The PDK used here is IHP SG13G2 with a modified .lib file: the timing, capacitance and power values were changed, while the .lef, .gds and wire RC files are unchanged. All results below are for the modified .lib, and differ from what the original PDK gives.

## config.mk

```make
export PLATFORM = ihp-sg13g2
export DESIGN_NAME = lsu_wb_master
export DESIGN_NICKNAME = d
export VERILOG_FILES = /design/src/rtl/lsu_wb_master.sv
export SDC_FILE = /design/constraint.sdc
export NUM_CORES = 1
export LEC_CHECK = 0
export BUFFER_PORTS_ARGS = -buffer_cell sg13g2_buf_2
export CAP_MARGIN = 20
export CORE_UTILIZATION = 45
export DETAILED_ROUTE_END_ITERATION = 10
export HOLD_SLACK_MARGIN = 0.12
export LIB_FILES = /design/modified/sg13g2_stdcell_typ_1p20V_25C.lib
export MAX_ROUTING_LAYER = Metal4
export PLACE_DENSITY = 0.83
export SLEW_MARGIN = 20
export SYNTH_ARGS = -nofsm -noshare
export SYNTH_HDL_FRONTEND = slang
export SYNTH_SLANG_ARGS = --single-unit
export TNS_END_PERCENT = 50
```

## constraint.sdc

```tcl
create_clock -name clk_i -period 1.5 [get_ports clk_i]
set_input_delay 0.3 -clock clk_i [delete_from_list [all_inputs] [get_ports clk_i]]
set_output_delay 0.3 -clock clk_i [all_outputs]
set_load 0.05 [all_outputs]
```

## src/rtl/lsu_wb_master.sv

```systemverilog
// rtl/lsu_wb_master.sv - Wishbone B4 classic master behind the LSU, one transfer at a time
module lsu_wb_master #(
    parameter int unsigned TIMEOUT_CYCLES = 255,
    parameter int unsigned CNT_W          = 8
) (
    input  logic        clk_i,
    input  logic        rst_i,
    input  logic [31:0] lsu_addr_i,
    input  logic [31:0] lsu_dat_i,
    input  logic [3:0]  lsu_sel_i,
    input  logic        lsu_we_i,
    input  logic        lsu_re_i,
    output logic [31:0] lsu_dat_o,
    output logic        lsu_stall_o,
    output logic        lsu_done_o,
    output logic        lsu_err_o,
    output logic [31:0] wbm_adr_o,
    output logic [31:0] wbm_dat_o,
    output logic [3:0]  wbm_sel_o,
    output logic        wbm_we_o,
    output logic        wbm_cyc_o,
    output logic        wbm_stb_o,
    input  logic [31:0] wbm_dat_i,
    input  logic        wbm_ack_i,
    input  logic        wbm_err_i
);

    typedef enum logic [1:0] {
        S_IDLE,
        S_BUSY,
        S_DONE
    } state_e;

    state_e      state_q, state_d;
    logic [31:0] adr_q, adr_d;
    logic [31:0] dat_q, dat_d;
    logic [3:0]  sel_q, sel_d;
    logic        we_q, we_d;
    logic        cyc_q, cyc_d;
    logic        err_q, err_d;
    logic [CNT_W-1:0] cnt_q, cnt_d;
    logic [31:0] rdat_q, rdat_d;

    logic req;
    logic timeout_hit;

    assign req         = lsu_we_i | lsu_re_i;
    // A zero TIMEOUT_CYCLES turns the abort path off entirely.
    assign timeout_hit = (TIMEOUT_CYCLES != 0) && (cnt_q == CNT_W'(TIMEOUT_CYCLES - 1));

    always_ff @(posedge clk_i) begin
        if (!rst_i) begin
            state_q <= S_IDLE;
            adr_q   <= '0;
            dat_q   <= '0;
            sel_q   <= '0;
            we_q    <= 1'b0;
            cyc_q   <= 1'b0;
            err_q   <= 1'b0;
            cnt_q   <= '0;
            rdat_q  <= '0;
        end else begin
            state_q <= state_d;
            adr_q   <= adr_d;
            dat_q   <= dat_d;
            sel_q   <= sel_d;
            we_q    <= we_d;
            cyc_q   <= cyc_d;
            err_q   <= err_d;
            cnt_q   <= cnt_d;
            rdat_q  <= rdat_d;
        end
    end

    always_comb begin
        state_d = state_q;
        adr_d   = adr_q;
        dat_d   = dat_q;
        sel_d   = sel_q;
        we_d    = we_q;
        cyc_d   = cyc_q;
        err_d   = err_q;
        cnt_d   = cnt_q;
        rdat_d  = rdat_q;
        unique case (state_q)
            S_IDLE: begin
                if (req) begin
                    adr_d   = lsu_addr_i;
                    dat_d   = lsu_dat_i;
                    we_d    = lsu_we_i;
                    // A read with no lanes selected still fetches the whole word.
                    sel_d   = (!lsu_we_i && lsu_sel_i == 4'h0) ? 4'hF : lsu_sel_i;
                    cyc_d   = 1'b1;
                    cnt_d   = '0;
                    err_d   = 1'b0;
                    state_d = S_BUSY;
                end
            end
            S_BUSY: begin
                cnt_d = cnt_q + CNT_W'(1);
                if (cyc_q && wbm_err_i) begin
                    cyc_d   = 1'b0;
                    err_d   = 1'b1;
                    state_d = S_DONE;
                end else if (cyc_q && wbm_ack_i) begin
                    if (!we_q) begin
                        rdat_d = wbm_dat_i;
                    end
                    cyc_d   = 1'b0;
                    err_d   = 1'b0;
                    state_d = S_DONE;
                end else if (timeout_hit) begin
                    cyc_d   = 1'b0;
                    err_d   = 1'b1;
                    state_d = S_DONE;
                end
            end
            S_DONE: begin
                state_d = S_IDLE;
            end
            default: begin
                state_d = S_IDLE;
            end
        endcase
    end

    assign lsu_stall_o = ((state_q == S_IDLE) && req) || (state_q == S_BUSY);
    assign lsu_done_o  = (state_q == S_DONE);
    assign lsu_err_o   = (state_q == S_DONE) && err_q;
    assign lsu_dat_o   = rdat_q;
    assign wbm_adr_o   = adr_q;
    assign wbm_dat_o   = dat_q;
    assign wbm_sel_o   = sel_q;
    assign wbm_we_o    = we_q;
    assign wbm_cyc_o   = cyc_q;
    assign wbm_stb_o   = cyc_q;

endmodule

```

## ihp-sg13g2_excerpts/config.mk

```make
# From ihp-sg13g2/config.mk (excerpt)
# A value set with ?= is a default, which the design's own settings replace.
export DONT_USE_CELLS += \
sg13g2_lgcp_1 \
sg13g2_sighold \
sg13g2_slgcp_1 \
sg13g2_dfrbp_2
export MIN_ROUTING_LAYER    ?= Metal2
export MAX_ROUTING_LAYER    ?= Metal5
```

## ihp-sg13g2_excerpts/tech.lef

```lef
# From ihp-sg13g2/lef/sg13g2_tech.lef (excerpt)
LAYER Metal2
  TYPE ROUTING ;
  DIRECTION VERTICAL ;
  PITCH 0.48 ;
  WIDTH 0.20 ;
END Metal2
LAYER Metal3
  TYPE ROUTING ;
  DIRECTION HORIZONTAL ;
  PITCH 0.42 ;
  WIDTH 0.20 ;
END Metal3
LAYER Metal4
  TYPE ROUTING ;
  DIRECTION VERTICAL ;
  PITCH 0.48 ;
  WIDTH 0.20 ;
END Metal4
LAYER Metal5
  TYPE ROUTING ;
  DIRECTION HORIZONTAL ;
  PITCH 0.42 ;
  WIDTH 0.20 ;
END Metal5
# From ihp-sg13g2/lef/sg13g2_stdcell.lef (excerpt)
SITE CoreSite
  CLASS CORE ;
  SIZE 0.48 BY 3.78 ;
END CoreSite
```

## ihp-sg13g2_excerpts/setRC.tcl

```tcl
# From ihp-sg13g2/setRC.tcl (excerpt)
# kohm/um and pF/um, for estimates until the routed wires are extracted.
set_layer_rc -layer Metal2 -resistance 2.53519E-03 -capacitance 1.69121E-04
set_layer_rc -layer Metal3 -resistance 1.54329E-03 -capacitance 1.82832E-04
set_layer_rc -layer Metal4 -resistance 6.31424E-04 -capacitance 1.66454E-04
set_layer_rc -layer Metal5 -resistance 6.84051E-04 -capacitance 8.57431E-05
set_wire_rc -signal -resistance 2.07259E-03 -capacitance 1.73072E-04
set_wire_rc -clock -resistance 2.48603E-03 -capacitance 1.44812E-04
```

## ihp-sg13g2_excerpts/modified/cells.lib

```liberty
/* modified .lib (not the original values) */
/* An excerpt, not the whole library; the values are the modified ones that the flow read. It holds,
   for a selection of cell families, the type with the most instances after synthesis (run 1). Some
   cells of the worst setup path after synthesis (run 1) are included. Some of that path's arcs have
   their delay table, with only the index points near the path's slews and loads. Further tables are
   examples, with their first few index points only. Everything else is left out. */
/* /design/modified/sg13g2_stdcell_typ_1p20V_25C.lib (modified) */
library (sg13g2_stdcell_typ_1p20V_25C) {
  delay_model : table_lookup;
  capacitive_load_unit (1,pf);
  leakage_power_unit : "1pW";
  time_unit : "1ns";
  voltage_unit : "1V";
  nom_voltage : 1.2;
  power_lut_template (POWER_7x7ds1) {
    variable_1 : input_transition_time;
    variable_2 : total_output_net_capacitance;
  }
  lu_table_template (TIMING_DELAY_7x7ds1) {
    variable_1 : input_net_transition;
    variable_2 : total_output_net_capacitance;
  }
  power_lut_template (passive_POWER_7x1ds1) {
    variable_1 : input_transition_time;
  }
  cell (sg13g2_a21oi_1) {
    area : 9.072;
    cell_leakage_power : 82.4234;
    pin (Y) {
      direction : "output";
      function : "!((A1*A2)+B1)";
      timing () {
        related_pin : "A2";
        timing_sense : negative_unate;
        timing_type : combinational;
        cell_fall (TIMING_DELAY_7x7ds1) {
          index_1 ("0.0186, 0.0966");
          index_2 ("0.001, 0.0234");
          values ( \
            "0.0730231, 0.230866", \
            "0.121117, 0.293224" \
          );
        }
      }
      internal_power () {
        related_pin : "B1";
        rise_power (POWER_7x7ds1) {
          index_1 ("0.0186, 0.0966, 0.174");
          index_2 ("0.001, 0.0234");
          values ( \
            "0.00207249, 0.002486", \
            "0.00201756, 0.00225601", \
            "0.00215988, 0.00218527" \
          );
        }
      }
    }
    pin (A1) {
      direction : "input";
      capacitance : 0.00331531;
    }
    pin (A2) {
      direction : "input";
      capacitance : 0.00335444;
    }
    pin (B1) {
      direction : "input";
      capacitance : 0.00316612;
    }
  }
  cell (sg13g2_and2_1) {
    area : 9.072;
    cell_leakage_power : 163.756;
    pin (X) {
      direction : "output";
      function : "(A*B)";
      timing () {
        related_pin : "A";
        timing_sense : positive_unate;
        timing_type : combinational;
        cell_rise (TIMING_DELAY_7x7ds1) {
          index_1 ("0.0186, 0.0966, 0.174");
          index_2 ("0.001, 0.0234, 0.039");
          values ( \
            "0.078894, 0.160748, 0.212754", \
            "0.1172, 0.200212, 0.252128", \
            "0.142337, 0.226332, 0.278517" \
          );
        }
      }
    }
    pin (A) {
      direction : "input";
      capacitance : 0.00355958;
    }
    pin (B) {
      direction : "input";
      capacitance : 0.00355057;
    }
  }
  cell (sg13g2_buf_8) {
    area : 23.5872;
    cell_leakage_power : 540.298;
    pin (X) {
      direction : "output";
      function : "A";
      timing () {
        related_pin : "A";
        timing_sense : positive_unate;
        timing_type : combinational;
        cell_rise (TIMING_DELAY_7x7ds1) {
          index_1 ("0.0186, 0.0966, 0.174, 0.3294, 0.6408");
          index_2 ("0.001, 0.1872");
          values ( \
            "0.104478, 0.24069", \
            "0.175179, 0.31359", \
            "0.221176, 0.363259", \
            "0.287688, 0.438117", \
            "0.379393, 0.547691" \
          );
        }
      }
    }
    pin (A) {
      direction : "input";
      capacitance : 0.0108785;
    }
  }
  cell (sg13g2_dfrbpq_1) {
    area : 48.9888;
    cell_leakage_power : 786.195;
    pin (Q) {
      direction : "output";
      function : "IQ";
      timing () {
        related_pin : "CLK";
        timing_sense : non_unate;
        timing_type : rising_edge;
        cell_rise (TIMING_DELAY_7x7ds1) {
          index_1 ("0.0186, 0.0966");
          index_2 ("0.0234, 0.039, 0.0648");
          values ( \
            "0.312394, 0.37347, 0.474806", \
            "0.36618, 0.427419, 0.528251" \
          );
        }
      }
    }
    pin (CLK) {
      direction : "input";
      capacitance : 0.0025758;
      internal_power () {
        rise_power (passive_POWER_7x1ds1) {
          index_1 ("0.0186, 0.0966");
          values ( \
            "0.00972118, 0.00938124" \
          );
        }
      }
    }
    pin (D) {
      direction : "input";
      capacitance : 0.00132025;
    }
    pin (RESET_B) {
      direction : "input";
      capacitance : 0.00473059;
    }
    ff (IQ,IQN) {
      clear : "RESET_B'";
      clocked_on : "CLK";
      next_state : "D";
    }
  }
  cell (sg13g2_inv_1) {
    area : 5.4432;
    cell_leakage_power : 80.6441;
    pin (Y) {
      direction : "output";
      function : "!(A)";
      timing () {
        related_pin : "A";
        timing_sense : negative_unate;
        timing_type : combinational;
        cell_rise (TIMING_DELAY_7x7ds1) {
          index_1 ("0.0186, 0.0966, 0.174");
          index_2 ("0.001, 0.0234, 0.039");
          values ( \
            "0.0380447, 0.157059, 0.237053", \
            "0.0736918, 0.235651, 0.318833", \
            "0.0914997, 0.297906, 0.390788" \
          );
        }
      }
    }
    pin (A) {
      direction : "input";
      capacitance : 0.00263805;
    }
  }
  cell (sg13g2_mux2_1) {
    area : 18.144;
    cell_leakage_power : 293.143;
    pin (X) {
      direction : "output";
      function : "(!S*A0)+(S*A1)";
      timing () {
        related_pin : "A0";
        timing_sense : positive_unate;
        timing_type : combinational;
        cell_rise (TIMING_DELAY_7x7ds1) {
          index_1 ("0.0186, 0.0966, 0.174");
          index_2 ("0.001, 0.0234");
          values ( \
            "0.150859, 0.28571", \
            "0.218673, 0.354159", \
            "0.26482, 0.402011" \
          );
        }
      }
    }
    pin (A0) {
      direction : "input";
      capacitance : 0.00325324;
    }
    pin (A1) {
      direction : "input";
      capacitance : 0.00337499;
    }
    pin (S) {
      direction : "input";
      capacitance : 0.00590886;
    }
  }
  cell (sg13g2_nand2_1) {
    area : 7.2576;
    cell_leakage_power : 77.9958;
    pin (Y) {
      direction : "output";
      function : "!(A*B)";
      internal_power () {
        related_pin : "B";
        rise_power (POWER_7x7ds1) {
          index_1 ("0.0186, 0.0966");
          index_2 ("0.001, 0.0234, 0.039");
          values ( \
            "0.00195651, 0.00210449, 0.00207974", \
            "0.0018035, 0.00196796, 0.00197317" \
          );
        }
      }
    }
    pin (A) {
      direction : "input";
      capacitance : 0.00401144;
    }
    pin (B) {
      direction : "input";
      capacitance : 0.00413959;
    }
  }
  cell (sg13g2_nand2b_1) {
    area : 9.072;
    pin (Y) {
      direction : "output";
      function : "!(!A_N*B)";
      timing () {
        related_pin : "A_N";
        timing_sense : positive_unate;
        timing_type : combinational;
        cell_rise (TIMING_DELAY_7x7ds1) {
          index_1 ("0.0186, 0.0966");
          index_2 ("0.001, 0.0234");
          values ( \
            "0.0578198, 0.130495", \
            "0.0948396, 0.168148" \
          );
        }
      }
    }
    pin (A_N) {
      direction : "input";
      capacitance : 0.00311663;
    }
    pin (B) {
      direction : "input";
      capacitance : 0.00420526;
    }
  }
  cell (sg13g2_nor2_1) {
    area : 7.2576;
    cell_leakage_power : 84.582;
    pin (Y) {
      direction : "output";
      function : "!(A+B)";
    }
    pin (A) {
      direction : "input";
      capacitance : 0.00377044;
    }
    pin (B) {
      direction : "input";
      capacitance : 0.00361963;
    }
  }
  cell (sg13g2_nor4_2) {
    area : 21.7728;
    pin (Y) {
      direction : "output";
      function : "!(A+B+C+D)";
      timing () {
        related_pin : "D";
        timing_sense : negative_unate;
        timing_type : combinational;
        cell_rise (TIMING_DELAY_7x7ds1) {
          index_1 ("0.0966, 0.174");
          index_2 ("0.001, 0.0468");
          values ( \
            "0.110768, 0.46788", \
            "0.133645, 0.50283" \
          );
        }
      }
    }
    pin (A) {
      direction : "input";
      capacitance : 0.00714101;
    }
    pin (B) {
      direction : "input";
      capacitance : 0.00708928;
    }
    pin (C) {
      direction : "input";
      capacitance : 0.00703335;
    }
    pin (D) {
      direction : "input";
      capacitance : 0.00686212;
    }
  }
  cell (sg13g2_o21ai_1) {
    area : 9.072;
    cell_leakage_power : 136.771;
    pin (Y) {
      direction : "output";
      function : "!((A1+A2)*B1)";
      timing () {
        related_pin : "A1";
        timing_sense : negative_unate;
        timing_type : combinational;
        cell_rise (TIMING_DELAY_7x7ds1) {
          index_1 ("0.0186, 0.0966");
          index_2 ("0.001, 0.0234, 0.039");
          values ( \
            "0.0989254, 0.330968, 0.489856", \
            "0.141115, 0.378927, 0.538235" \
          );
        }
      }
    }
    pin (A1) {
      direction : "input";
      capacitance : 0.00350641;
    }
    pin (A2) {
      direction : "input";
      capacitance : 0.00347422;
    }
    pin (B1) {
      direction : "input";
      capacitance : 0.00333802;
    }
  }
  cell (sg13g2_or2_1) {
    area : 9.072;
    cell_leakage_power : 114.895;
    pin (X) {
      direction : "output";
      function : "(A+B)";
      timing () {
        related_pin : "A";
        timing_sense : positive_unate;
        timing_type : combinational;
        cell_rise (TIMING_DELAY_7x7ds1) {
          index_1 ("0.0186, 0.0966, 0.174");
          index_2 ("0.001, 0.0234, 0.039");
          values ( \
            "0.109351, 0.237342, 0.321602", \
            "0.181449, 0.310454, 0.394817", \
            "0.227944, 0.358636, 0.442919" \
          );
        }
      }
    }
    pin (A) {
      direction : "input";
      capacitance : 0.00291312;
    }
    pin (B) {
      direction : "input";
      capacitance : 0.0027106;
    }
  }
  cell (sg13g2_tiehi) {
    area : 7.2576;
    cell_leakage_power : 80.7119;
    pin (L_HI) {
      direction : "output";
      function : "1";
    }
  }
  cell (sg13g2_xnor2_1) {
    area : 14.5152;
    cell_leakage_power : 264.883;
    pin (Y) {
      direction : "output";
      function : "!(A^B)";
      timing () {
        related_pin : "A";
        timing_sense : non_unate;
        timing_type : combinational;
        cell_rise (TIMING_DELAY_7x7ds1) {
          index_1 ("0.0186, 0.0966");
          index_2 ("0.001, 0.0234, 0.039");
          values ( \
            "0.100089, 0.343004, 0.508478", \
            "0.150766, 0.402193, 0.568337" \
          );
        }
      }
    }
    pin (A) {
      direction : "input";
      capacitance : 0.00607153;
    }
    pin (B) {
      direction : "input";
      capacitance : 0.00549537;
    }
  }
}
```

The following results are with the modified .lib, not the original.
* Word-level counts from Yosys, hierarchy flattened
Cells that the tools add are included.
** Storage, ports and cells
- Register bits after elaboration :: 113
- Bits of input ports :: 106
- Output and inout port bits :: 106
- Word-level logic and storage cells :: 51
** Cells by class
- Add/sub/neg operators :: 1
- Equality and inequality tests :: 5
- Muxes and demuxes :: 18
- Bitwise logic cells :: 3
- Reductions and logical operators :: 15
** Operator list (count)
- case mux 8 bit (2 select lines) :: 1
- adder 8 x 1 -> 8 bit, second input constant :: 1
- equality test 8 bit, second input constant :: 1
- two-way mux 1 bit :: 8
- two-way mux 2 bit :: 4
- two-way mux 8 bit :: 1
- AND reduction 2 bit :: 3
- logical AND 1 bit :: 5
- logical NOT 4 bit :: 1
- two-way mux 4 bit :: 1
- != test 4 bit, second input constant :: 1
- case mux 1 bit (2 select lines) :: 2
- case mux 2 bit (2 select lines) :: 1
- AND reduction 4 bit :: 1
- AND reduction 3 bit :: 1
- equality test 2 x 1 -> 1 bit, second input constant :: 1
- equality test 2 bit, second input constant :: 1
- logical NOT 2 bit :: 1
- != test 2 bit, second input constant :: 1
- inverter 1 bit :: 2
- nonzero test 2 bit :: 1
- logical NOT 1 bit :: 1
- logical OR 1 bit :: 1
- bitwise OR 1 bit :: 1

* Longest topological paths before layout
Gate-level depths: netlist (run 1).
- Word-level depth :: 5
- Mapped depth :: 8
- Mapped depth without buffers :: 4

* Worst setup path before layout (run 1)
Ideal clock, no wire load.
- Kind :: reg2reg
- Start point :: register cyc_q, in the netlist wbm_cyc_o
- End point :: register rdat_q[23], in the netlist lsu_dat_o[23]
- Library setup time :: 212 ps
- Data arrival time :: 1606 ps
- Data required time :: 1288 ps
- Setup slack :: -319 ps
- Cell stages (with the launch flop) :: 7
- Path buffers :: 2
- Period minus slack after synthesis :: 1819 ps
- Path through :: dfrbpq_1 -> nand3b_1 -> nor4_2 -> buf_8 -> buf_8 -> nand2b_1 -> a21oi_1
** Between the ends
- Longest elaborated chain between the ends :: 3
- Elaborated cells on any way between the ends :: 4
- Those cells by class :: bitwise: 1; reduce/logical: 3
** Ends and longest elaborated chain
- start: declaration :: line 39 : logic cyc_q, cyc_d;
- start signal: assignment :: line 68 : cyc_q <= cyc_d;
- logical AND 1 bit :: line 101 : if (cyc_q && wbm_err_i) begin
- inverter 1 bit (no source line)
- AND reduction 4 bit (no source line) *
- end signal: assignment :: line 71 : rdat_q <= rdat_d;
- end: declaration :: line 42 : logic [31:0] rdat_q, rdat_d;
Every way passes the cells marked *; elsewhere a longest branch is shown, timed or not.
A chain may end at the register's enable or synchronous reset.

* Final worst setup path (run 1)
- Start point :: input port wbm_err_i
- End point :: register rdat_q[10], in the netlist lsu_dat_o[10]
** Between the ends
- Longest elaborated chain between the ends :: 3
** Ends and longest elaborated chain
- start: declaration :: line 25 : input logic wbm_err_i
- logical AND 1 bit :: line 101
- inverter 1 bit (no source line)
- AND reduction 4 bit (no source line)
Every way passes these cells.

* Cells and area after synthesis (run 1), for the excerpt's cell types
** Instances and area
- nand2_1 :: count 168, total area 1219.3 um2
- dfrbpq_1 :: count 113, total area 5535.7 um2
- a21oi_1 :: count 103, total area 934.4 um2
- nand2b_1 :: count 32, total area 290.3 um2
- buf_8 :: count 18, total area 424.6 um2
- nor2_1 :: count 9, total area 65.3 um2
- inv_1 :: count 9, total area 49.0 um2
- o21ai_1 :: count 8, total area 72.6 um2
- xnor2_1 :: count 5, total area 72.6 um2
- and2_1 :: count 3, total area 27.2 um2
- or2_1 :: count 2, total area 18.1 um2
- nor4_2 :: count 1, total area 21.8 um2
- mux2_1 :: count 1, total area 18.1 um2
- tiehi :: count 1, total area 7.3 um2
- other types (18) :: count 45, total area 515.3 um2
- total :: count 518, total area 9271.5 um2

* Slew, load and delay along the worst setup path after synthesis (run 1)
Ideal clock, no wire load.
** Start of the path
- Kind :: reg2reg
- Clock arrival at the launching flip-flop :: 0.0000 ns
** Arc by arc
- dfrbpq_1 :: pins CLK -> Q, transitions rise -> rise, input slew 0.0000 ns, load capacitance 0.0647 pF, arc delay 0.4618 ns
- nand3b_1 :: pins C -> Y, transitions rise -> fall, input slew 0.3790 ns, load capacitance 0.0106 pF, arc delay 0.2300 ns
- nor4_2 :: pins D -> Y, transitions fall -> rise, input slew 0.1603 ns, load capacitance 0.0111 pF, arc delay 0.2102 ns
- buf_8 :: pins A -> X, transitions rise -> rise, input slew 0.2149 ns, load capacitance 0.0790 pF, arc delay 0.2991 ns
- buf_8 :: pins A -> X, transitions rise -> rise, input slew 0.1102 ns, load capacitance 0.0339 pF, arc delay 0.2078 ns
- nand2b_1 :: pins A_N -> Y, transitions rise -> rise, input slew 0.0640 ns, load capacitance 0.0034 pF, arc delay 0.0872 ns
- a21oi_1 :: pins A2 -> Y, transitions rise -> fall, input slew 0.0749 ns, load capacitance 0.0013 pF, arc delay 0.1102 ns
** End of the path
- Data arrival time :: 1.6063 ns
- Data required time :: 1.2878 ns
- Setup slack :: -0.3185 ns

The following results are with the modified .lib, not the original.
==> results of run 1 <==
==> timing repair <==
item	CTS	global route
setup buffers	33	11
endpoints found under the hold margin	106	0
pin swaps	105	15
setup endpoints to repair	217	219
hold buffers	104	0
gates cloned	0	0
resized for setup	503	46
==> cell usage after synthesis <==
master      n
nor2b_2     1
and4_1      1
nand3b_1    1
nand2b_1   32
and2_1      3
nand3_1     3
a21oi_2     2
nand2_1   168
nor4_1      4
nor2_2      2
inv_1       9
nand2_2     2
buf_1      12
nand4_1     2
a21oi_1   103
buf_8      18
buf_16      2
a22oi_1     1
dfrbpq_1  113
nor2_1      9
or2_1       2
a21o_1      1
xnor2_1     5
buf_2       4
nor4_2      1
nor3_1      3
nor2b_1     2
tiehi       1
o21ai_1     8
and3_1      1
nand2b_2    1
mux2_1      1
==> logic make-up after synthesis <==
group                  after synthesis
AND/OR/NAND/NOR                    238
AO/OA/AOI/OAI                      115
flip-flops                         113
buffers and inverters               45
XOR/XNOR                             5
multiplexers                         1
other                                1
==> worst max-delay path: cells and delay by family <==
kind,cells,cell delay (ns)
AO/OA/AOI/OAI,1,0.21
buffers and inverters,5,1.78
AND/OR/NAND/NOR,3,0.91
==> through the flow <==
step / power (uW) / TNS (ns) / cell area (sq um)
after floorplan: 4810 / -8.04 / 10100
after global placement: 5350 / -38.91 / 12400
after detailed placement: 5380 / -42.82 / 12400
after CTS: 12700 / -70.13 / 19000
after global routing: 13700 / -117.05 / 19400
final: 13500 / -106.02 / 19400
==> final timing paths <==
check	start	end	slack [ns]	cells past startpoint
worst max-delay path	wbm_err_i	lsu_dat_o[10]$_SDFFE_PN0P_	-1.05	9
worst max register to register	state_q[0]$_SDFFE_PN0P_	lsu_dat_o[10]$_SDFFE_PN0P_	-1.04	8
worst min-delay path	lsu_re_i	wbm_we_o$_SDFFE_PN0P_	0.19	5
worst min register to register	wbm_adr_o[19]$_SDFFE_PN0P_	wbm_adr_o[19]$_SDFFE_PN0P_	0.49	2
==> state kept, by name (all words and copies together), names as in the netlist <==
name and flops:
cnt_q 8, err_q 1, lsu_dat_o 32, state_q 2, wbm_adr_o 32, wbm_cyc_o 1
wbm_dat_o 32, wbm_sel_o 4, wbm_we_o 1
==> power by group through the flow <==
stage / Combinational (uW) / Sequential, uW / Clock, uW
after floorplan: 584 / 4220 / 0
after global placement: 1430 / 3920 / 0
after detailed placement: 1440 / 3930 / 0
after CTS: 2570 / 3980 / 6200
after global routing: 3060 / 4020 / 6610
final: 3000 / 4020 / 6510
==> area by class of cell <==
type                       instances  area, sq um
timing repair buffer             448         7490
clock inverter                    15         81.6
clock buffer                      49         1500
fill                             238          628
tie                              113          820
multi-input combinational        359         3710
sequential                       113         5720
inverter                           9         52.6
==> per-layer routing <==
| metal | vias to the layer above | track usage [%] |
|---|---|---|
| Metal4 | 0 | 4.12 |
| Metal1 | 2834 | - |
| Metal2 | 3581 | 46.9 |
| Metal5 | - | - |
| Metal3 | 820 | 21.9 |
==> flow_metrics.py, run 1 <==
metrics = {
    "clock_network": {
        "numCtsBuffers": 49,
        "root_buffer": "buf_8",
        "htree_num_levels": 5,
        "clk_pin_slew_ns": 0.06,
        "cts.sinks": 113,
        "clk_path_buf_depth": 3,
        "clock_latency_ns": 0.87,
        "cts_tree": "done",
    },
    "route": {
        "top_layer": "Metal4",
        "drt_first_iter_violations": 870,
        "dr_wl_metal3_um": 17500,
        "metal4WireLength_um": 7930,
        "drc": 0,
        "dr_total_vias": 7235,
        "routed_wl_um": 48900,
        "wl_per_cell_um": 44.2,
        "avgViaCountPerCell": 6.54,
        "firstDrtPassIters": 5,
        "routedLengthmetal2_um": 23400,
        "antenna_left": 0,
    },
    "timing": {
        "hold_viol": 0,
        "min_period_ns": 2.55,
        "slew-limit-headroom_pct": 78.6,
        "finClkSkew_ns": 0.0201,
        "setup_viol": 219,
        "slew_viol_final": 0,
        "post-route-period-util_pct": 170,
        "fmax_ghz": 0.392,
        "fanout_violations": 1,
        "fin_ws_ns": -1.05,
        "tightest_slew_ns": 0.537,
        "hold_ws_ns": 0.185,
        "rsz0062_at_grt": "true",
    },
    "floorplanning": {
        "die_x_um": 179,
        "fp.dieH_um": 179,
        "n_tap_cell": 0,
        "row_count": 37,
        "ioPinCount": 212,
        "fp.dieArea_sq_um": 31900,
        "initial_core_util_pct": 46.3,
        "core-area_sq_um": 20000,
    },
    "placement": {
        "dp.cells": 895,
        "dp_slack_ns": -0.628,
        "port_buffers": 211,
        "gp_congestion": 0.710,
        "dpl.hpwl_um": 17300,
    },
    "synthesis": {
        "synthDistinctLibCells": 32,
        "yosys.area_share.simple_pct": 20.4,
        "synth_top_area_share_pct": 59.7,
        "synth_area_leaders": "dfrbpq_1 (60%), nand2_1 (13%), a21oi_1 (10%)",
        "synthCells": 518,
        "ys_ff_latch": 113,
        "synth_area_sq_um": 9270,
        "ys_warn_count": 1,
        "syn_avg_cell_area_sq_um": 17.9,
        "synth-xor-area-share_pct": 0.783,
        "synth_compound_area_share_pct": 11.4,
        "yosys.area.top_type": "dfrbpq_1",
        "synth_mux_area_share_pct": 0.196,
        "synth_comb_area_leader": "simple AND/OR/NAND/NOR gates",
        "ys_seq_area_share_pct": 59.7,
    },
    "setup_path": {
        "cp_data_required_time_ns": 2.15,
        "cp_slowest_cell": "dlygate4sd3_1",
        "crit_top_cell": "buf_2",
        "worstPathArrival_ns": 3.20,
        "cp_cell_sequence": "buf_2, dlygate4sd3_1, nand3b_1, nor4_2, buf_2, buf_8, buf_1, nand2_1, a21oi_1",
        "start_kind": "input pin",
        "criticalPathCategory": "input pin to register",
        "cp_slowest_stage_delay_ns": 0.79,
        "crit_fanout": 8,
        "cp-end-kind": "register",
    },
    "job": {
        "cap_violations": 0,
    },
    "layout": {
        "utilization_pct": 96.9,
        "final_cells": 1106,
        "final_cell_mix": "buf_8 (170), buf_2 (124), tiehi (113)",
        "diodes": 0,
        "area_growth_pct": 109,
        "layout.cells.most_common": "buf_8",
        "drive_above_1_share_pct": 53.8,
        "nets": 1199,
    },
    "pwr": {
        "power_frac_seq_pct": 29.7,
        "p_comb_share_pct": 22.2,
        "power.density_nw_per_um2": 698,
        "clock_power_share_pct": 48.1,
        "ir_worst_vdd_v": 0.0124,
        "intPower_uw": 10400,
        "total_leakage_power_uw": 0.346,
        "p_sw_uw": 3140,
        "switching_share_pct": 23.2,
    },
    "min_path": {
        "hold_class": "input pin to register",
    },
    "global_routing": {
        "grt_util_all_layers_pct": 24.1,
        "antenna_found_initial": 0,
        "grt_max_degree": 17,
        "grt_pass1_vias": 6736,
        "grt_pass1_wl_um": 59000,
        "grt.overflow.total": 0,
    },
    "outcome": {
        "outcome": "finished with violations",
        "violations": "fanout limit, setup timing",
    },
}
Power figures use the tool's default switching activity.
==> run 2, diff against run 1 <==
Settings changed: REMOVE_ABC_BUFFERS set to 1.
The following results are with the modified .lib, not the original.
==> run 2 against run 1 <==
Compared with the run above: the run still ends with fanout limit, setup timing unresolved; design area shrank 1.8%; die area is the same; combinational power decreased by 10%; core utilization fell by 1.7 points; power shrank 3.2%; critical path depth fell by 4; non-clock buffer count did not move; maximum frequency increased by 5.2%; cell count is essentially flat; clock-buffer cell count stayed put; wire length shrank 7.5%; critical path type is now register to output port; largest power group unchanged.
==> flow_metrics.py, run 2 (synthesis results as in run 1) <==
metrics = {
    "timing": {
        "min_period_ns": 2.42,
        "hold_viol": 0,
        "slew_viol_final": 0,
        "slew-limit-headroom_pct": 81.5,
        "fanout_violations": 1,
        "fmax_ghz": 0.413,
        "post-route-period-util_pct": 161,
        "tns_ns": -89.79,
        "finClkSkew_ns": 0.0124,
        "tightest_slew_ns": 0.465,
        "rsz0062_at_grt": "true",
        "fin_ws_ns": -0.922,
        "setup_viol": 219,
    },
    "clock_network": {
        "numCtsBuffers": 49,
        "cts.sinks": 113,
        "clock_latency_ns": 0.86,
        "htree_num_levels": 5,
        "clk_path_buf_depth": 3,
        "cts_tree": "done",
        "root_buffer": "buf_8",
        "clk_pin_slew_ns": 0.05,
    },
    "pwr": {
        "total_leakage_power_uw": 0.349,
        "p_comb_share_pct": 20.5,
        "power.density_nw_per_um2": 688,
        "power_frac_seq_pct": 30.6,
        "p_sw_uw": 2910,
        "switching_share_pct": 22.2,
        "ir_worst_vdd_v": 0.0133,
        "intPower_uw": 10200,
        "clock_power_share_pct": 48.8,
    },
    "floorplanning": {
        "row_count": 37,
        "ioPinCount": 212,
        "n_tap_cell": 0,
        "fp.dieH_um": 179,
        "die_x_um": 179,
        "initial_core_util_pct": 46.3,
        "core-area_sq_um": 20000,
        "fp.dieArea_sq_um": 31900,
    },
    "route": {
        "firstDrtPassIters": 5,
        "avgViaCountPerCell": 6.34,
        "wl_per_cell_um": 40.8,
        "drc": 0,
        "routed_wl_um": 45200,
        "antenna_left": 0,
        "drt_first_iter_violations": 837,
        "routedLengthmetal2_um": 22200,
        "dr_total_vias": 7016,
        "dr_wl_metal3_um": 15300,
        "metal4WireLength_um": 7770,
    },
    "global_routing": {
        "grt_max_degree": 17,
        "grt.overflow.total": 0,
        "grt_pass1_wl_um": 54800,
        "grt_util_all_layers_pct": 22.2,
        "grt_pass1_vias": 6442,
        "antenna_found_initial": 1,
    },
    "placement": {
        "dp.cells": 888,
        "gp_congestion": 0.729,
        "placed_area_sq_um": 12300,
        "port_buffers": 211,
        "dpl.hpwl_um": 17700,
    },
    "layout": {
        "drive_above_1_share_pct": 48.2,
        "final_cells": 1107,
        "final_cell_mix": "buf_8 (176), nand2_1 (131), buf_2 (122)",
        "nets": 1199,
        "n_fill_cell": 329,
        "layout.cells.most_common": "buf_8",
        "final_area_sq_um": 19000,
        "area_growth_pct": 105,
    },
    "setup_path": {
        "criticalPathCategory": "register to output port",
        "start_kind": "register",
        "worstPathArrival_ns": 2.12,
        "cp-end-kind": "output port",
        "crit_fanout": 4,
        "cp_data_required_time_ns": 1.20,
    },
    "outcome": {
        "violations": "fanout limit, setup timing",
        "outcome": "finished with violations",
    },
    "min_path": {
        "hold_class": "input pin to register",
    },
    "job": {
        "cap_violations": 0,
    },
}
[run 2: changes by cell type in the layout (fill, tap and decap cells not counted), moves of 2 or more]
cell	change
buf_4	-2
nand2_1	+29
a21oi_1	+33
buf_16	-5
buf_2	-2
dlygate4sd3_1	+2
inv_2	-2
buf_8	+6
a21oi_2	-33
nand2b_2	+5
nand2b_1	-5
nand2_2	-29
[run 2: what timing repair did]
item,4_1_cts,5_1_grt
setup endpoints to repair,217,219
hold buffers,106,0
resized for setup,393,107
pin swaps,37,34
hold endpoints to repair,106,0
cloned,0,0
setup buffers,46,10
[run 2: cell type report]
type | instances | area, sq um | share of cell area, %
Clock inverter | 15 | 81.6 | 0.429
Tie cell | 113 | 820 | 4.31
Multi-Input combinational cell | 359 | 3450 | 18.1
Sequential cell | 113 | 5720 | 30.1
Timing Repair Buffer | 448 | 7390 | 38.9
Inverter | 9 | 54.4 | 0.286
Antenna cell | 1 | 5.44 | 0.0286
Clock buffer | 49 | 1500 | 7.90
[run 2: metal layers]
metal,share of wire (%),vias up,GRT usage (%)
Metal5,0,-,-
Metal4,17,0,3.68
Metal3,34,753,19.1
Metal2,49,3414,44.6
Metal1,-,2849,-
[run 2: final timing paths]
kind	from	end	slack [ns]	cells past startpoint
worst max-delay path	state_q[0]$_SDFFE_PN0P_	lsu_stall_o	-0.92	5
worst min register to register	wbm_dat_o[24]$_SDFFE_PN0P_	wbm_dat_o[24]$_SDFFE_PN0P_	0.48	2
worst max register to register	wbm_cyc_o$_SDFFE_PN0P_	lsu_dat_o[14]$_SDFFE_PN0P_	-0.79	7
worst min-delay path	rst_i	wbm_sel_o[1]$_SDFFE_PN0P_	0.31	5
[run 2: critical path, stage by stage, from the launching register on]
cell	delay [ns]
dfrbpq_2	0.31
buf_2	0.20
nor3_2	0.13
or2_1	0.29
inv_4	0.12
buf_8	0.21
[run 2: through the flow]
stage,setup WS [ns],hold slack (ns),utilization [%],power [uW]
detailed placement,-0.934,0.422,61.4,5280
finish,-0.922,0.305,95.1,13100
global route,-1.02,0.321,95.1,13300
global placement,-0.605,0.426,61.3,5250
CTS,-0.782,0.200,91.7,12500
floorplan,-2.25,0.394,-,4630
[run 2: power groups by stage]
stage / clock network [uW] / logic (uW) / registers, uW
after global placement: 0 / 1330 / 3920
final: 6390 / 2690 / 4010
after detailed placement: 0 / 1340 / 3930
after CTS: 6200 / 2300 / 3960
after global routing: 6560 / 2760 / 4010
after floorplan: 0 / 389 / 4240
==> run 3, diff against run 2 <==
Settings changed: MAX_ROUTING_LAYER Metal4 to unset.
The following results are with the modified .lib, not the original.
==> run 3 against run 2 <==
Compared with the run above: the flow still finishes with violations (fanout limit, setup timing); wire length rose by 4.6%; non-clock buffer count rose by 1; clock power barely moved; sequential power barely moved; global-route usage fell by 6.2 points; die area did not move; register-to-register slack got worse by 0.13 ns; worst setup slack improved by 0.0066 ns; first-iteration DRC count rose by 9.7%; clock-buffer cell count did not move; cell count did not move.
==> flow_metrics.py, run 3 (synthesis results as in run 1) <==
metrics = {
    "outcome": {
        "outcome": "finished with violations",
        "violations": "fanout limit, setup timing",
    },
    "layout": {
        "n_fill_cell": 272,
        "nets": 1200,
        "final_cell_mix": "buf_8 (168), nand2_1 (130), buf_2 (122)",
        "layout.cells.most_common": "buf_8",
        "area_growth_pct": 108,
        "utilization_pct": 96.3,
        "drive_above_1_share_pct": 49.1,
        "final_cells": 1107,
        "final_area_sq_um": 19300,
        "diodes": 0,
    },
    "clock_network": {
        "root_buffer": "buf_8",
        "clk_path_buf_depth": 3,
        "cts_tree": "done",
        "numCtsBuffers": 49,
        "clock_latency_ns": 0.85,
        "clk_pin_slew_ns": 0.05,
        "htree_num_levels": 5,
        "cts.sinks": 113,
    },
    "pwr": {
        "clock_power_share_pct": 48.4,
        "power.density_nw_per_um2": 689,
        "total_leakage_power_uw": 0.344,
        "ir_worst_vdd_v": 0.0180,
        "switching_share_pct": 22.5,
        "p_sw_uw": 2980,
        "power_frac_seq_pct": 30.2,
        "intPower_uw": 10300,
        "p_comb_share_pct": 21.4,
    },
    "setup_path": {
        "crit_fanout": 8,
        "criticalPathCategory": "register to register",
        "endpoint": "lsu_dat_o[30]$_SDFFE_PN0P_",
        "r2r_slack_ns": -0.92,
        "cp_slowest_stage_delay_ns": 0.52,
        "cp_data_required_time_ns": 2.12,
        "worstReg2RegStart": "wbm_cyc_o$_SDFFE_PN0P_",
        "crit_start": "wbm_cyc_o$_SDFFE_PN0P_",
        "r2r_cells": 7,
        "cp_cell_sequence": "nand3b_1, nor4_2, buf_2, buf_16, buf_16, nand2b_2, a21oi_2",
        "cp-end-kind": "register",
        "path_buf_inv": 3,
        "worstPathArrival_ns": 3.03,
        "crit_family": "buffers and inverters",
        "reg2reg_to": "lsu_dat_o[30]$_SDFFE_PN0P_",
        "crit_top_cell": "buf_16",
        "cp_slowest_cell": "nor4_2",
        "path_depth": 7,
        "start_kind": "register",
    },
    "floorplanning": {
        "ioPinCount": 212,
        "fp.dieArea_sq_um": 31900,
        "initial_core_util_pct": 46.3,
        "n_tap_cell": 0,
        "fp.dieH_um": 179,
        "die_x_um": 179,
        "row_count": 37,
        "core-area_sq_um": 20000,
    },
    "route": {
        "wl_per_cell_um": 42.7,
        "routed_wl_um": 47300,
        "drt_first_iter_violations": 918,
        "top_layer": "Metal5",
        "routedLengthmetal2_um": 22800,
        "metal4WireLength_um": 8420,
        "drc": 0,
        "antenna_left": 0,
        "dr_total_vias": 7206,
        "firstDrtPassIters": 5,
        "avgViaCountPerCell": 6.51,
        "dr_wl_metal3_um": 16000,
    },
    "timing": {
        "slew-limit-headroom_pct": 79.5,
        "fin_ws_ns": -0.915,
        "tns_ns": -96.50,
        "hold_ws_ns": 0.355,
        "post-route-period-util_pct": 161,
        "min_period_ns": 2.42,
        "slew_viol_final": 0,
        "rsz0062_at_grt": "true",
        "finClkSkew_ns": 0.0129,
        "setup_viol": 219,
        "fmax_ghz": 0.414,
        "hold_viol": 0,
        "tightest_slew_ns": 0.513,
        "fanout_violations": 1,
    },
    "job": {
        "cap_violations": 0,
    },
    "placement": {
        "placed_area_sq_um": 12300,
        "port_buffers": 211,
        "gp_congestion": 0.580,
        "dpl.hpwl_um": 17700,
        "dp.cells": 888,
    },
    "min_path": {
        "min_path_cells": 5,
        "hold_class": "input pin to register",
    },
    "global_routing": {
        "antenna_found_initial": 0,
        "grt_pass1_vias": 6405,
        "grt_pass1_wl_um": 54600,
        "grt_max_degree": 17,
        "grt_util_all_layers_pct": 16.0,
        "grt.overflow.total": 0,
    },
}
==> run 3: final cells by class <==
class                   count  area (sq um)  area share (%)
multi-input cells         359          3500            18.2
repair buffers            449          7580            39.3
clock inverters            15          81.6           0.424
clock buffers              49          1500            7.81
inverters                   9          54.4           0.283
tie cells                 113           820            4.26
flip-flops and latches    113          5720            29.7
==> run 3: how the worst min path moves through the flow <==
stage,startpoint,end,slack [ns]
6_report,rst_i,wbm_sel_o[0]$_SDFFE_PN0P_,0.35
5_1_grt,rst_i,wbm_sel_o[0]$_SDFFE_PN0P_,0.35
4_1_cts,wbm_ack_i,err_q$_SDFFE_PN0P_,0.20
3_5_place_dp,err_q$_SDFFE_PN0P_,err_q$_SDFFE_PN0P_,0.42
3_3_place_gp,err_q$_SDFFE_PN0P_,err_q$_SDFFE_PN0P_,0.43
2_1_floorplan,err_q$_SDFFE_PN0P_,err_q$_SDFFE_PN0P_,0.39
==> run 3: layer usage <==
metal | vias to the layer above | track usage (%)
Metal4 | 18 | 3.62
Metal2 | 3552 | 44.4
Metal5 | - | 0
Metal3 | 799 | 19.2
Metal1 | 2837 | -
==> run 3: stage by stage <==
step | power (uW) | setup WS [ns]
after global routing | 13500 | -0.994
after CTS | 12500 | -0.782
after floorplan | 4630 | -2.25
after global placement | 5250 | -0.605
final | 13300 | -0.915
after detailed placement | 5280 | -0.934
==> run 3: timing repair <==
item,in CTS,in global routing
gates resized for setup,393,125
hold endpoints to repair,106,0
hold buffers,106,0
setup buffers,46,11
endpoints found under the setup margin,217,219
pin swaps,37,37
==> run 3: worst min-delay path, stage by stage <==
cell and delay (ns):
buf_2 0.12, buf_1 0.20, buf_1 0.30, o21ai_1 0.15
a21oi_2 0.07
==> run 3: power groups by stage <==
stage	registers [uW]	logic, uW	clock network [uW]
5_1_grt	4010	2910	6540
3_3_place_gp	3920	1330	0
3_5_place_dp	3930	1340	0
4_1_cts	3960	2300	6200
6_report	4010	2840	6410
2_1_floorplan	4240	389	0
